**config.mk**
```make
export PLATFORM = ihp-sg13g2
export DESIGN_NAME = load_read_unit
export DESIGN_NICKNAME = d
export VERILOG_FILES = /design/src/rtl/cpu_pkg.sv /design/src/rtl/load_extract.sv /design/src/rtl/load_read_unit.sv
export SDC_FILE = /design/constraint.sdc
export NUM_CORES = 1
export LEC_CHECK = 0
export ABC_AREA = 1
export BUFFER_PORTS_ARGS = -buffer_cell sg13g2_buf_2
export CORE_ASPECT_RATIO = 1.25
export CORE_MARGIN = 25
export CORE_UTILIZATION = 45
export CTS_BUF_LIST = sg13g2_buf_4 sg13g2_buf_8
export DETAILED_ROUTE_END_ITERATION = 10
export PLACE_DENSITY = 0.73
export SETUP_SLACK_MARGIN = 0.1
export SLEW_MARGIN = 30
export SYNTH_ARGS = -nofsm -noshare
export SYNTH_HDL_FRONTEND = slang
export SYNTH_SLANG_ARGS = --single-unit
```
**constraint.sdc**
```tcl
create_clock -name clk -period 2.4 [get_ports clk]
set_clock_uncertainty 0.05 [all_clocks]
set_input_delay 0.12 -clock clk [delete_from_list [all_inputs] [get_ports clk]]
set_output_delay 0.12 -clock clk [all_outputs]
set_load 0.02 [all_outputs]
```
**src/rtl/cpu_pkg.sv**
```systemverilog
// Shared CPU definitions: load type codes, register-write enable code and
// the load unit state encoding.
package cpu_pkg;

    localparam logic [2:0] LB  = 3'b000;
    localparam logic [2:0] LH  = 3'b001;
    localparam logic [2:0] LW  = 3'b010;
    localparam logic [2:0] LBU = 3'b100;
    localparam logic [2:0] LHU = 3'b101;

    localparam logic [1:0] REGWRITE_EN = 2'b11;

    typedef enum logic [1:0] {
        IDLE = 2'd0,
        REQ  = 2'd1,
        WB   = 2'd2,
        ERR  = 2'd3
    } load_state_t;

endpackage

```
**src/rtl/load_extract.sv**
```systemverilog
// Combinational lane select, sign/zero extension, byte-enable generation
// and legality check for a single load.
module load_extract
    import cpu_pkg::*;
(
    input  logic [31:0] word_i,
    input  logic [1:0]  off_i,
    input  logic [2:0]  load_type_i,
    output logic [31:0] result_o,
    output logic [3:0]  byteenable_o,
    output logic        legal_o
);

    logic [7:0]  byte_sel;
    logic [15:0] half_sel;

    assign byte_sel = word_i[{off_i, 3'b000} +: 8];
    assign half_sel = word_i[{off_i[1], 4'b0000} +: 16];

    always_comb begin
        result_o     = '0;
        byteenable_o = '0;
        legal_o      = 1'b0;
        case (load_type_i)
            LB: begin
                legal_o      = 1'b1;
                byteenable_o = 4'b0001 << off_i;
                result_o     = {{24{byte_sel[7]}}, byte_sel};
            end
            LBU: begin
                legal_o      = 1'b1;
                byteenable_o = 4'b0001 << off_i;
                result_o     = {24'h0, byte_sel};
            end
            LH: begin
                legal_o      = ~off_i[0];
                byteenable_o = 4'b0011 << off_i;
                result_o     = {{16{half_sel[15]}}, half_sel};
            end
            LHU: begin
                legal_o      = ~off_i[0];
                byteenable_o = 4'b0011 << off_i;
                result_o     = {16'h0, half_sel};
            end
            LW: begin
                legal_o      = (off_i == 2'b00);
                byteenable_o = 4'b1111;
                result_o     = word_i;
            end
            default: begin
                legal_o = 1'b0;
            end
        endcase
    end

endmodule

```
**src/rtl/load_read_unit.sv**
```systemverilog
// Load unit: one Avalon-style read per request, result delivered as a
// single-cycle register write. All outputs are registered.
module load_read_unit
    import cpu_pkg::*;
#(
    parameter int ADDR_W = 32,
    parameter int DATA_W = 32
) (
    input  logic              clk,
    input  logic              reset,
    input  logic              start,
    input  logic [2:0]        load_type,
    input  logic [ADDR_W-1:0] load_addr,
    output logic [ADDR_W-1:0] address,
    output logic              read,
    output logic [3:0]        byteenable,
    input  logic              waitrequest,
    input  logic [DATA_W-1:0] readdata,
    output logic              busy,
    output logic [1:0]        RegWrite,
    output logic [DATA_W-1:0] WriteData,
    output logic              load_err,
    output load_state_t       state_dbg
);

    if (DATA_W != 32) begin : g_width_check
        $error("load_read_unit: DATA_W must be 32");
    end

    load_state_t       state_q, state_d;
    logic [ADDR_W-1:0] address_q, address_d;
    logic [3:0]        be_q, be_d;
    logic              read_q, read_d;
    logic              busy_q, busy_d;
    logic [1:0]        rw_q, rw_d;
    logic [DATA_W-1:0] wdata_q, wdata_d;
    logic              err_q, err_d;
    logic [2:0]        type_q, type_d;
    logic [1:0]        off_q, off_d;

    logic [1:0]        sel_off;
    logic [2:0]        sel_type;
    logic [31:0]       ext_result;
    logic [3:0]        ext_be;
    logic              ext_legal;

    // In IDLE the extractor checks the incoming request; afterwards it
    // works on the latched request and the live bus data.
    assign sel_off  = (state_q == IDLE) ? load_addr[1:0] : off_q;
    assign sel_type = (state_q == IDLE) ? load_type      : type_q;

    load_extract u_extract (
        .word_i       (readdata),
        .off_i        (sel_off),
        .load_type_i  (sel_type),
        .result_o     (ext_result),
        .byteenable_o (ext_be),
        .legal_o      (ext_legal)
    );

    // Bus handshake: a read transfer completes in the cycle where read=1 and
    // waitrequest=0; until then address, byteenable and read stay constant.
    always_comb begin
        state_d   = state_q;
        address_d = address_q;
        be_d      = be_q;
        wdata_d   = wdata_q;
        type_d    = type_q;
        off_d     = off_q;
        case (state_q)
            IDLE: begin
                if (start) begin
                    if (ext_legal) begin
                        state_d   = REQ;
                        address_d = {load_addr[ADDR_W-1:2], 2'b00};
                        be_d      = ext_be;
                        type_d    = load_type;
                        off_d     = load_addr[1:0];
                    end else begin
                        state_d = ERR;
                    end
                end
            end
            REQ: begin
                if (!waitrequest) begin
                    state_d = WB;
                    wdata_d = ext_result;
                end
            end
            WB:      state_d = IDLE;
            ERR:     state_d = IDLE;
            default: state_d = IDLE;
        endcase
        read_d = (state_d == REQ);
        busy_d = (state_d != IDLE);
        rw_d   = (state_d == WB) ? REGWRITE_EN : 2'b00;
        err_d  = (state_d == ERR);
    end

    always_ff @(posedge clk or posedge reset) begin
        if (reset) begin
            state_q   <= IDLE;
            address_q <= '0;
            be_q      <= '0;
            read_q    <= 1'b0;
            busy_q    <= 1'b0;
            rw_q      <= 2'b00;
            wdata_q   <= '0;
            err_q     <= 1'b0;
            type_q    <= '0;
            off_q     <= '0;
        end else begin
            state_q   <= state_d;
            address_q <= address_d;
            be_q      <= be_d;
            read_q    <= read_d;
            busy_q    <= busy_d;
            rw_q      <= rw_d;
            wdata_q   <= wdata_d;
            err_q     <= err_d;
            type_q    <= type_d;
            off_q     <= off_d;
        end
    end

    assign address    = address_q;
    assign read       = read_q;
    assign byteenable = be_q;
    assign busy       = busy_q;
    assign RegWrite   = rw_q;
    assign WriteData  = wdata_q;
    assign load_err   = err_q;
    assign state_dbg  = state_q;

endmodule

```
==> results of run 1 <==
critical path, cell delays in order (launching register included):
cell and delay (ns):
dfrbpq_1 0.23, nor2_2 0.10, buf_1 0.11, o21ai_1 0.29
buf_1 0.22, buf_1 0.18, nand2_1 0.07, o21ai_1 0.07
nand2_1 0.09, nand2_1 0.05, a21oi_1 0.05, a21oi_1 0.09
dlygate4sd3_1 0.37
per-layer routing:
metal / vias up / GRT usage (%)
Metal1: 1973 / -
Metal4: 0 / 0
Metal5: - / 0
Metal2: 1675 / 21.5
Metal3: 59 / 12.4
worst max-delay path by stage:
stage	start	endpoint	cells after the start
2_1_floorplan	reset	RegWrite[0]	1
3_3_place_gp	state_dbg[0]	address[8]	10
3_5_place_dp	state_dbg[1]	address[3]	10
4_1_cts	state_dbg[1]	WriteData[3]	12
5_1_grt	state_dbg[1]	WriteData[1]	12
6_report	state_dbg[1]	WriteData[1]	12
registers in the layout, indices dropped and copies added, names as in the netlist, 2 cells and up:
name        cells
WriteData      32
address        30
byteenable      4
off_q           2
state_dbg       2
type_q          3
cells by family (layout without fill, tap and decap cells):
| family | Yosys count | after routing | share of synthesized area, % |
|---|---|---|---|
| AO/OA/AOI/OAI | 110 | 110 | 14.6 |
| AND/OR/NAND/NOR | 188 | 188 | 21.7 |
| flip-flops | 77 | 77 | 55.1 |
| other | 1 | 2 | 0.106 |
| buffers and inverters | 82 | 320 | 8.48 |
power by group:
part	switching [mW]	internal, mW
Clock	0.330	0.506
Sequential	0.190	2.61
Combinational	1.43	0.975
Total	1.95	4.09
layout make-up:
type / instances / area [µm²] / area share (%)
Clock buffer: 17 / 392 / 4.12
Timing Repair Buffer: 243 / 2520 / 26.5
Tie cell: 2 / 14.5 / 0.153
Clock inverter: 3 / 16.3 / 0.172
Inverter: 57 / 312 / 3.28
Sequential cell: 77 / 3770 / 39.7
Multi-Input combinational cell: 298 / 2480 / 26.1
through the flow:
stage / setup WS (ns) / power, mW / hold WS (ns)
CTS: 0.357 / 6.08 / 0.00606
finish: 0.317 / 6.04 / 0.0316
floorplan: 0.684 / 4.26 / 0.169
global route: 0.175 / 6.43 / 0.0182
detailed placement: 0.669 / 5.08 / 0.238
global placement: 0.753 / 5.03 / 0.235
Yosys cell counts:
library cell	count	area [µm²]
nor2b_1	35	318
nand3_1	4	36.3
nor3_1	3	27.2
a21oi_1	49	445
buf_1	12	87.1
dfrbpq_1	77	3770
nand2b_1	20	181
nor2_2	1	10.9
buf_4	1	14.5
tielo	1	7.26
nand2_2	1	10.9
buf_2	8	72.6
inv_1	56	305
o21ai_1	60	544
buf_8	4	94.3
inv_2	1	7.26
nand2_1	89	646
a22oi_1	1	10.8
nor2_1	35	254
timing repair:
| item | CTS | global route |
|---|---|---|
| resized for setup | 0 | 0 |
| hold buffers | 52 | 1 |
| hold endpoints to repair | 45 | 1 |
==> run_results.csv, run 1 <==
group,metric,value,unit
die,pin_count,146,
yosys,synth_seq_area_share,55.1,%
timing,fmax,0.480,GHz
place,routabilityCongestion,0.565,
layout,area_growth_syn_to_layout,39.0,%
clocking,clk_latency,0.33,ns
die,dieHeight,188,µm
critical_path,worstSetupPathType,"reg2reg",
yosys,netlist_area,0.00684,mm²
grt,antenna_found_initial,0,
timing,period_needed,2.08,ns
route,drcViolationCount,0,
yosys,synth_area_per_cell,14.9,µm²
clocking,clkTransAtPathRegs,0.03,ns
yosys,yosys_warnings,1,
timing,slew_headroom,83.9,%
grt,grt_pass1_vias,3802,
layout,layout.nets,767,
critical_path,r2r_cells,12,
route,vias_per_cell,5.32,
clocking,clockBufferDepth,2,
hold_path,hold_class,"in2reg",
clocking,cts_sinks,77,
status,violations,"fanout limit",
layout,final_cell_mix,"buf_2 (149), nand2_1 (89), dfrbpq_1 (77), o21ai_1 (60), inv_1 (59)",
critical_path,endpoint_kind,"flip-flop",
yosys,syn_inst,458,
hold_path,min-delay-start,"readdata[16]",
pwr,leakage,409,nW
timing,fin_setup_tns,0,ns
hold_path,holdPathStages,3,
layout,instances_no_fill,697,
yosys,synth_seq_cells,77,
layout,drive_gt1_share,24.4,%
place,dp.cells,624,
critical_path,r2r_start,"state_dbg[1]",
critical_path,cp_data_arrival_time,2.25,ns
clocking,cts_max_level,4,
route,vias,3707,
die,core,0.0149,mm²
clocking,postCtsSetupBuffers,0,
grt,grt.overflow.total,0,
critical_path,critPathRequiredTime,2.57,ns
clocking,cts_tree,"done",
route,wirelength,18200,µm
route,antenna_left,0,
die,fp-row-count,36,
job,cap_violations,0,
critical_path,rr_endpoint,"WriteData[1]",
layout,fillers,761,
critical_path,critPathLaunchType,"flip-flop",
route,wl_metal3,8020,µm
layout,utilization,63.9,%
critical_path,rrSetupSlack,0.32,ns
place,io_buffers,143,
critical_path,crit_fanout,8,
grt,grt_max_degree,17,
route,drtIter0Drc,179,
route,wl_per_cell,26.2,µm
timing,drv_slew,0,
pwr,max-vdd-ir-drop,12.9,mV
clocking,cts_buffers,17,
die,die-area,0.0301,mm²
layout,final_area,0.00951,mm²
route,first_pass_iters,4,
pwr,p_per_area,635,mW/mm²
timing,period_share,86.8,%
yosys,ys_types,19,
die,die_width,160,µm
clocking,cts_root_buffer,"buf_4",
layout,diodes,0,
timing,hold_violations,0,
timing,setup_violations,0,
layout,layout_commonest_cell,"buf_2",
place,placed_area,0.00824,mm²
timing,rsz0062_at_grt,"false",
grt,grt_usage,8.23,%
die,taps,0,
timing,worst_pin_slew,0.403,ns
hold_path,min_to,"WriteData[0]",
die,start_util,46.0,%
route,metal4RoutedLength,351,µm
status,status,"finished, violations left",
grt,grt_first_pass_wirelength,27400,µm
route,wl_metal2,9860,µm
timing,drv_fanout,1,
place,post-dp-hpwl,13800,µm
route,top_layer,"Metal4",
Power figures use the tool's default switching activity.
==> run 2: changes to the inputs <==
--- a/config.mk
+++ b/config.mk
@@ -12,7 +12,7 @@
 export CORE_UTILIZATION = 45
 export CTS_BUF_LIST = sg13g2_buf_4 sg13g2_buf_8
 export DETAILED_ROUTE_END_ITERATION = 10
-export PLACE_DENSITY = 0.73
+export PLACE_DENSITY = 0.76
 export SETUP_SLACK_MARGIN = 0.1
 export SLEW_MARGIN = 30
 export SYNTH_ARGS = -nofsm -noshare
==> constraint.sdc (replaced) <==
create_clock -name clk -period 1.85 [get_ports clk]
set_clock_uncertainty 0.05 [all_clocks]
set_input_delay 0.0925 -clock clk [delete_from_list [all_inputs] [get_ports clk]]
set_output_delay 0.0925 -clock clk [all_outputs]
set_load 0.02 [all_outputs]
==> run 2 against run 1 <==
Effect of this change:
- the run still ends with fanout limit unresolved
- register-to-register slack worse by 0.11 ns
- worst setup slack worse by 0.11 ns
- final cell count is 2.3% higher
- cell area is 1.7% higher
- combinational power is 32% higher
- sequential share of layout area is 0.66 points lower
- non-clock buffer count is 16 higher
- clock power is 31% higher
- routed wire length is 2.7% higher
- critical path depth stayed put
- first-iteration DRC count is 34% higher
- critical path type unchanged
- critical endpoint is now WriteData[16]
==> run_results.csv, run 2 (synthesized netlist as in run 1, its figures left out) <==
group,metric,value,unit
die,fp-row-count,36,
critical_path,critPathRequiredTime,2.01,ns
clocking,cts_sinks,77,
grt,grt_first_pass_wirelength,27900,µm
timing,period_needed,1.64,ns
layout,final_cell_mix,"buf_2 (154), nand2_1 (89), dfrbpq_1 (77), o21ai_1 (60), inv_1 (59)",
die,die_width,160,µm
clocking,cts_max_level,4,
critical_path,rr_endpoint,"WriteData[16]",
route,drtIter0Drc,240,
timing,drv_fanout,1,
critical_path,critPathLaunchType,"flip-flop",
grt,grt_max_degree,17,
critical_path,cp_data_arrival_time,1.80,ns
place,io_buffers,143,
critical_path,crit_buf_inv,3,
route,wl_metal2,10200,µm
die,pin_count,146,
route,wirelength,18700,µm
timing,setup_violations,0,
timing,period_share,88.8,%
layout,layout_commonest_cell,"buf_2",
route,top_layer,"Metal4",
clocking,cts_tree,"done",
timing,fmax,0.609,GHz
timing,drv_slew,0,
critical_path,cp_num_cells,12,
critical_path,critPathSlowestCell,"dfrbpq_1",
clocking,cts_root_buffer,"buf_4",
critical_path,worstSetupPathType,"reg2reg",
place,post-dp-hpwl,13800,µm
route,metal4RoutedLength,279,µm
die,dieHeight,188,µm
layout,utilization,65.0,%
critical_path,r2r_start,"state_dbg[1]",
pwr,leakage,400,nW
layout,seqCellArea,0.00377,mm²
critical_path,rrSetupSlack,0.21,ns
clocking,cts_buffers,17,
route,antenna_left,0,
pwr,p_per_area,814,mW/mm²
timing,hold_violations,0,
layout,multi_input_area,0.00249,mm²
critical_path,endpoint,"WriteData[16]",
layout,layout.nets,783,
pwr,max-vdd-ir-drop,14.7,mV
grt,grt_pass1_vias,3900,
die,die-area,0.0301,mm²
timing,fin_setup_tns,0,ns
place,routabilityCongestion,0.584,
critical_path,crit_path_max_incr_delay,0.22,ns
layout,largest_reg_flops,32,
grt,grt.overflow.total,0,
grt,antenna_found_initial,0,
critical_path,path_cells,"nor2_2 -> buf_1 -> nand2_1 -> o21ai_1 -> buf_2 -> nand2_1 -> a21oi_1 -> nand2_1 -> nand2_2 -> buf_1 -> nor2b_1 -> nor2b_1",
place,dp_slack,-0.0261,ns
critical_path,r2r_cells,12,
clocking,clk_latency,0.33,ns
timing,worst_pin_slew,0.429,ns
layout,fillers,754,
route,wl_metal3,8220,µm
status,violations,"fanout limit",
clocking,clockBufferDepth,2,
layout,area_growth_syn_to_layout,41.4,%
die,start_util,46.0,%
critical_path,crit_fanout,8,
timing,hold_slack,0.0179,ns
layout,drive_gt1_share,25.0,%
die,core,0.0149,mm²
grt,grt_usage,8.27,%
clocking,clkTransAtPathRegs,0.03,ns
route,drcViolationCount,0,
critical_path,crit_start,"state_dbg[1]",
critical_path,crit_family,"simple AND/OR/NAND/NOR gates",
status,status,"finished, violations left",
job,cap_violations,0,
route,first_pass_iters,4,
die,taps,0,
layout,diodes,0,
route,vias_per_cell,5.30,
route,vias,3778,
critical_path,path_common_cell,"nand2_1",
critical_path,endpoint_kind,"flip-flop",
hold_path,hold_class,"in2reg",
timing,fin_ws,0.208,ns
route,wl_per_cell,26.3,µm
timing,rsz0062_at_grt,"true",
timing,slew_headroom,82.9,%
==> run 2: cell count changes in the layout (fill, tap and decap cells not counted) <==
cell and change:
a21oi_1 -2, a21oi_2 +2, buf_1 +8, buf_2 +5, buf_4 +1, dlygate4sd3_1 +2
==> run 2: cell type report <==
| type | instances | area share (%) |
|---|---|---|
| sequential | 77 | 39.0 |
| timing repair buffer | 259 | 27.6 |
| multi-input combinational | 298 | 25.8 |
| clock buffer | 17 | 4.05 |
| inverter | 57 | 3.23 |
| clock inverter | 3 | 0.169 |
| tie | 2 | 0.150 |
==> run 2: metal layers <==
layer / track usage [%] / up-vias
Metal5: 0 / -
Metal2: 21.3 / 1711
Metal3: 12.7 / 58
Metal1: - / 2009
Metal4: 0 / 0
==> run 2: timing repair <==
item | 4_1_cts | 5_1_grt
cloned | 0 | 0
endpoints found under the hold margin | 47 | 1
hold buffers | 54 | 1
setup buffers | 1 | 9
setup endpoints to repair | 31 | 50
resized for setup | 1 | 5
pin swaps | 1 | 4
==> run 2: worst min-delay path by stage <==
stage | from | to | slack [ns] | depth (start not counted)
detailed placement | load_addr[12] | address[12] | 0.21 | 3
floorplan | load_addr[29] | address[29] | 0.14 | 2
finish | readdata[31] | WriteData[31] | 0.02 | 4
global placement | load_addr[30] | address[30] | 0.21 | 3
CTS | readdata[24] | WriteData[24] | 0.002 | 4
global route | readdata[30] | WriteData[30] | 0.004 | 4
==> run 2: report_power, final <==
| group | switching [mW] | internal [mW] |
|---|---|---|
| combinational | 1.92 | 1.24 |
| clock | 0.433 | 0.655 |
| sequential | 0.243 | 3.39 |
| total | 2.59 | 5.28 |
==> run 2: worst min-delay path: stages <==
cell and delay (ns):
buf_2 0.07, a21oi_1 0.07, nor2b_1 0.10, nor2b_1 0.03
==> run 2: per-stage QoR <==
step / std cells / cell area (µm²) / power (mW)
3_5_place_dp: 628 / 8270 / 6.62
6_report: 713 / 9670 / 7.88
3_3_place_gp: 628 / 8270 / 6.54
2_1_floorplan: 459 / 6850 / 5.53
5_1_grt: 713 / 9670 / 8.36
4_1_cts: 703 / 9580 / 7.83
==> run 3: changes to the inputs <==
--- a/config.mk
+++ b/config.mk
@@ -12,7 +12,7 @@
 export CORE_UTILIZATION = 45
 export CTS_BUF_LIST = sg13g2_buf_4 sg13g2_buf_8
 export DETAILED_ROUTE_END_ITERATION = 10
-export PLACE_DENSITY = 0.76
+export PLACE_DENSITY_LB_ADDON = 0.05
 export SETUP_SLACK_MARGIN = 0.1
 export SLEW_MARGIN = 30
 export SYNTH_ARGS = -nofsm -noshare
==> run 3 against run 2 <==
Effect of this change:
- the flow still finishes with violations (fanout limit)
- cell area rose by 0.73%
- via count fell by 0.45%
- clock power barely moved
- final cell count rose by 0.42%
- critical path type unchanged
- largest power group unchanged
==> run_results.csv, run 3 (synthesized netlist as in run 1, its figures left out) <==
group,metric,value,unit
clocking,cts_sinks,77,
timing,fmax,0.618,GHz
grt,grt_usage,7.99,%
layout,drive_gt1_share,25.1,%
grt,grt_max_degree,17,
critical_path,critPathRequiredTime,2.00,ns
clocking,cts_tree,"done",
route,antenna_left,0,
timing,hold_violations,0,
layout,layout.nets,786,
pwr,leakage,391,nW
clocking,clockBufferDepth,2,
layout,utilization,65.4,%
timing,slew_headroom,84.2,%
route,vias_per_cell,5.25,
clocking,clk_latency,0.33,ns
layout,final_cell_mix,"buf_2 (152), nand2_1 (88), dfrbpq_1 (75), o21ai_1 (60), inv_1 (59)",
pwr,p_per_area,805,mW/mm²
layout,largest_reg_flops,32,
timing,rsz0062_at_grt,"false",
die,start_util,46.0,%
grt,grt_first_pass_wirelength,27000,µm
grt,grt.overflow.total,0,
critical_path,critPathLaunchType,"flip-flop",
timing,setup_violations,0,
critical_path,r2r_start,"state_dbg[1]",
place,placed_area,0.00827,mm²
place,io_buffers,143,
layout,area_growth_syn_to_layout,42.4,%
grt,antenna_found_initial,0,
clocking,cts_max_level,4,
pwr,total_power,7.84,mW
critical_path,endpoint,"address[17]",
die,pin_count,146,
die,die-area,0.0301,mm²
job,cap_violations,0,
status,status,"finished, violations left",
place,routabilityCongestion,0.551,
route,drtIter0Drc,191,
hold_path,min-delay-start,"readdata[27]",
timing,drv_slew,0,
die,core,0.0149,mm²
die,die_width,160,µm
timing,period_share,87.4,%
route,wl_per_cell,24.7,µm
clocking,cts_root_buffer,"buf_4",
die,fp-row-count,36,
route,drcViolationCount,0,
critical_path,crit_start,"state_dbg[1]",
timing,drv_fanout,1,
critical_path,cp_data_arrival_time,1.77,ns
layout,diodes,0,
critical_path,crit_fanout,8,
route,wirelength,17700,µm
timing,fin_setup_tns,0,ns
timing,worst_pin_slew,0.397,ns
place,post-dp-hpwl,13900,µm
route,first_pass_iters,4,
critical_path,rrSetupSlack,0.23,ns
status,violations,"fanout limit",
layout,layout_commonest_cell,"buf_2",
clocking,cts_buffers,17,
critical_path,r2r_cells,12,
die,dieHeight,188,µm
pwr,max-vdd-ir-drop,11.7,mV
clocking,clkTransAtPathRegs,0.03,ns
critical_path,rr_endpoint,"address[17]",
route,vias,3761,
timing,period_needed,1.62,ns
critical_path,endpoint_kind,"flip-flop",
layout,fillers,777,
grt,grt_pass1_vias,3917,
layout,final_area,0.00975,mm²
critical_path,worstSetupPathType,"reg2reg",
hold_path,hold_class,"in2reg",
die,taps,0,
[run 3: changes by cell type in the layout (fill, tap and decap cells not counted), moves of 2 or more]
cell / delta
buf_8: +2
dfrbpq_1: -2
dlygate4sd3_1: +2
buf_2: -2
dfrbpq_2: +2
[run 3: per-layer routing]
layer | wire length, µm | global-route usage (%)
Metal5 | 2 | 0
Metal4 | 313 | 0
Metal3 | 7270 | 11.7
Metal2 | 10100 | 21.3
[run 3: cell type report]
| cell class | instances | area [µm²] | area share (%) |
|---|---|---|---|
| clock buffers | 17 | 392 | 4.02 |
| clock inverters | 3 | 16.3 | 0.168 |
| inverters | 57 | 312 | 3.20 |
| multi-input cells | 298 | 2490 | 25.6 |
| flip-flops and latches | 77 | 3780 | 38.7 |
| tie cells | 2 | 14.5 | 0.149 |
| repair buffers | 262 | 2740 | 28.1 |
[run 3: stage by stage]
| step | instances | setup WS [ns] | hold WS, ns |
|---|---|---|---|
| detailed placement | 630 | 0.0995 | 0.213 |
| floorplan | 459 | 0.162 | 0.142 |
| finish | 716 | 0.232 | 0.00929 |
| CTS | 709 | 0.112 | 0.00192 |
| global placement | 630 | 0.194 | 0.207 |
| global route | 716 | 0.107 | 0.00892 |
[run 3: what timing repair did]
action | in CTS | in global routing
gates resized for setup | 4 | 17
pin swaps | 1 | 3
setup buffers | 2 | 7
hold endpoints to repair | 52 | 0
hold buffers | 57 | 0
setup endpoints to repair | 10 | 56
[run 3: worst min path at each step]
| stage | cells past startpoint | slack (ns) | endpoint |
|---|---|---|---|
| finish | 4 | 0.009 | WriteData[27] |
| global route | 4 | 0.009 | WriteData[27] |
| CTS | 4 | 0.002 | WriteData[31] |
| detailed placement | 3 | 0.21 | address[16] |
| global placement | 3 | 0.21 | address[27] |
| floorplan | 2 | 0.14 | address[29] |
[run 3: worst max-delay path, stage by stage (launching register included)]
cell and delay (ns):
dfrbpq_2 0.20, nor2_2 0.14, buf_2 0.13, nand2_1 0.05
o21ai_1 0.10, nand3_1 0.16, inv_2 0.08, nand2_2 0.07
a21oi_2 0.15, buf_2 0.15, buf_2 0.11, nand2_1 0.06
o21ai_1 0.04
[run 3: where the power goes]
part           internal (mW)  switching [mW]  total, mW
clock                  0.656           0.416       1.07
sequential              3.39           0.239       3.63
combinational           1.27            1.87       3.14
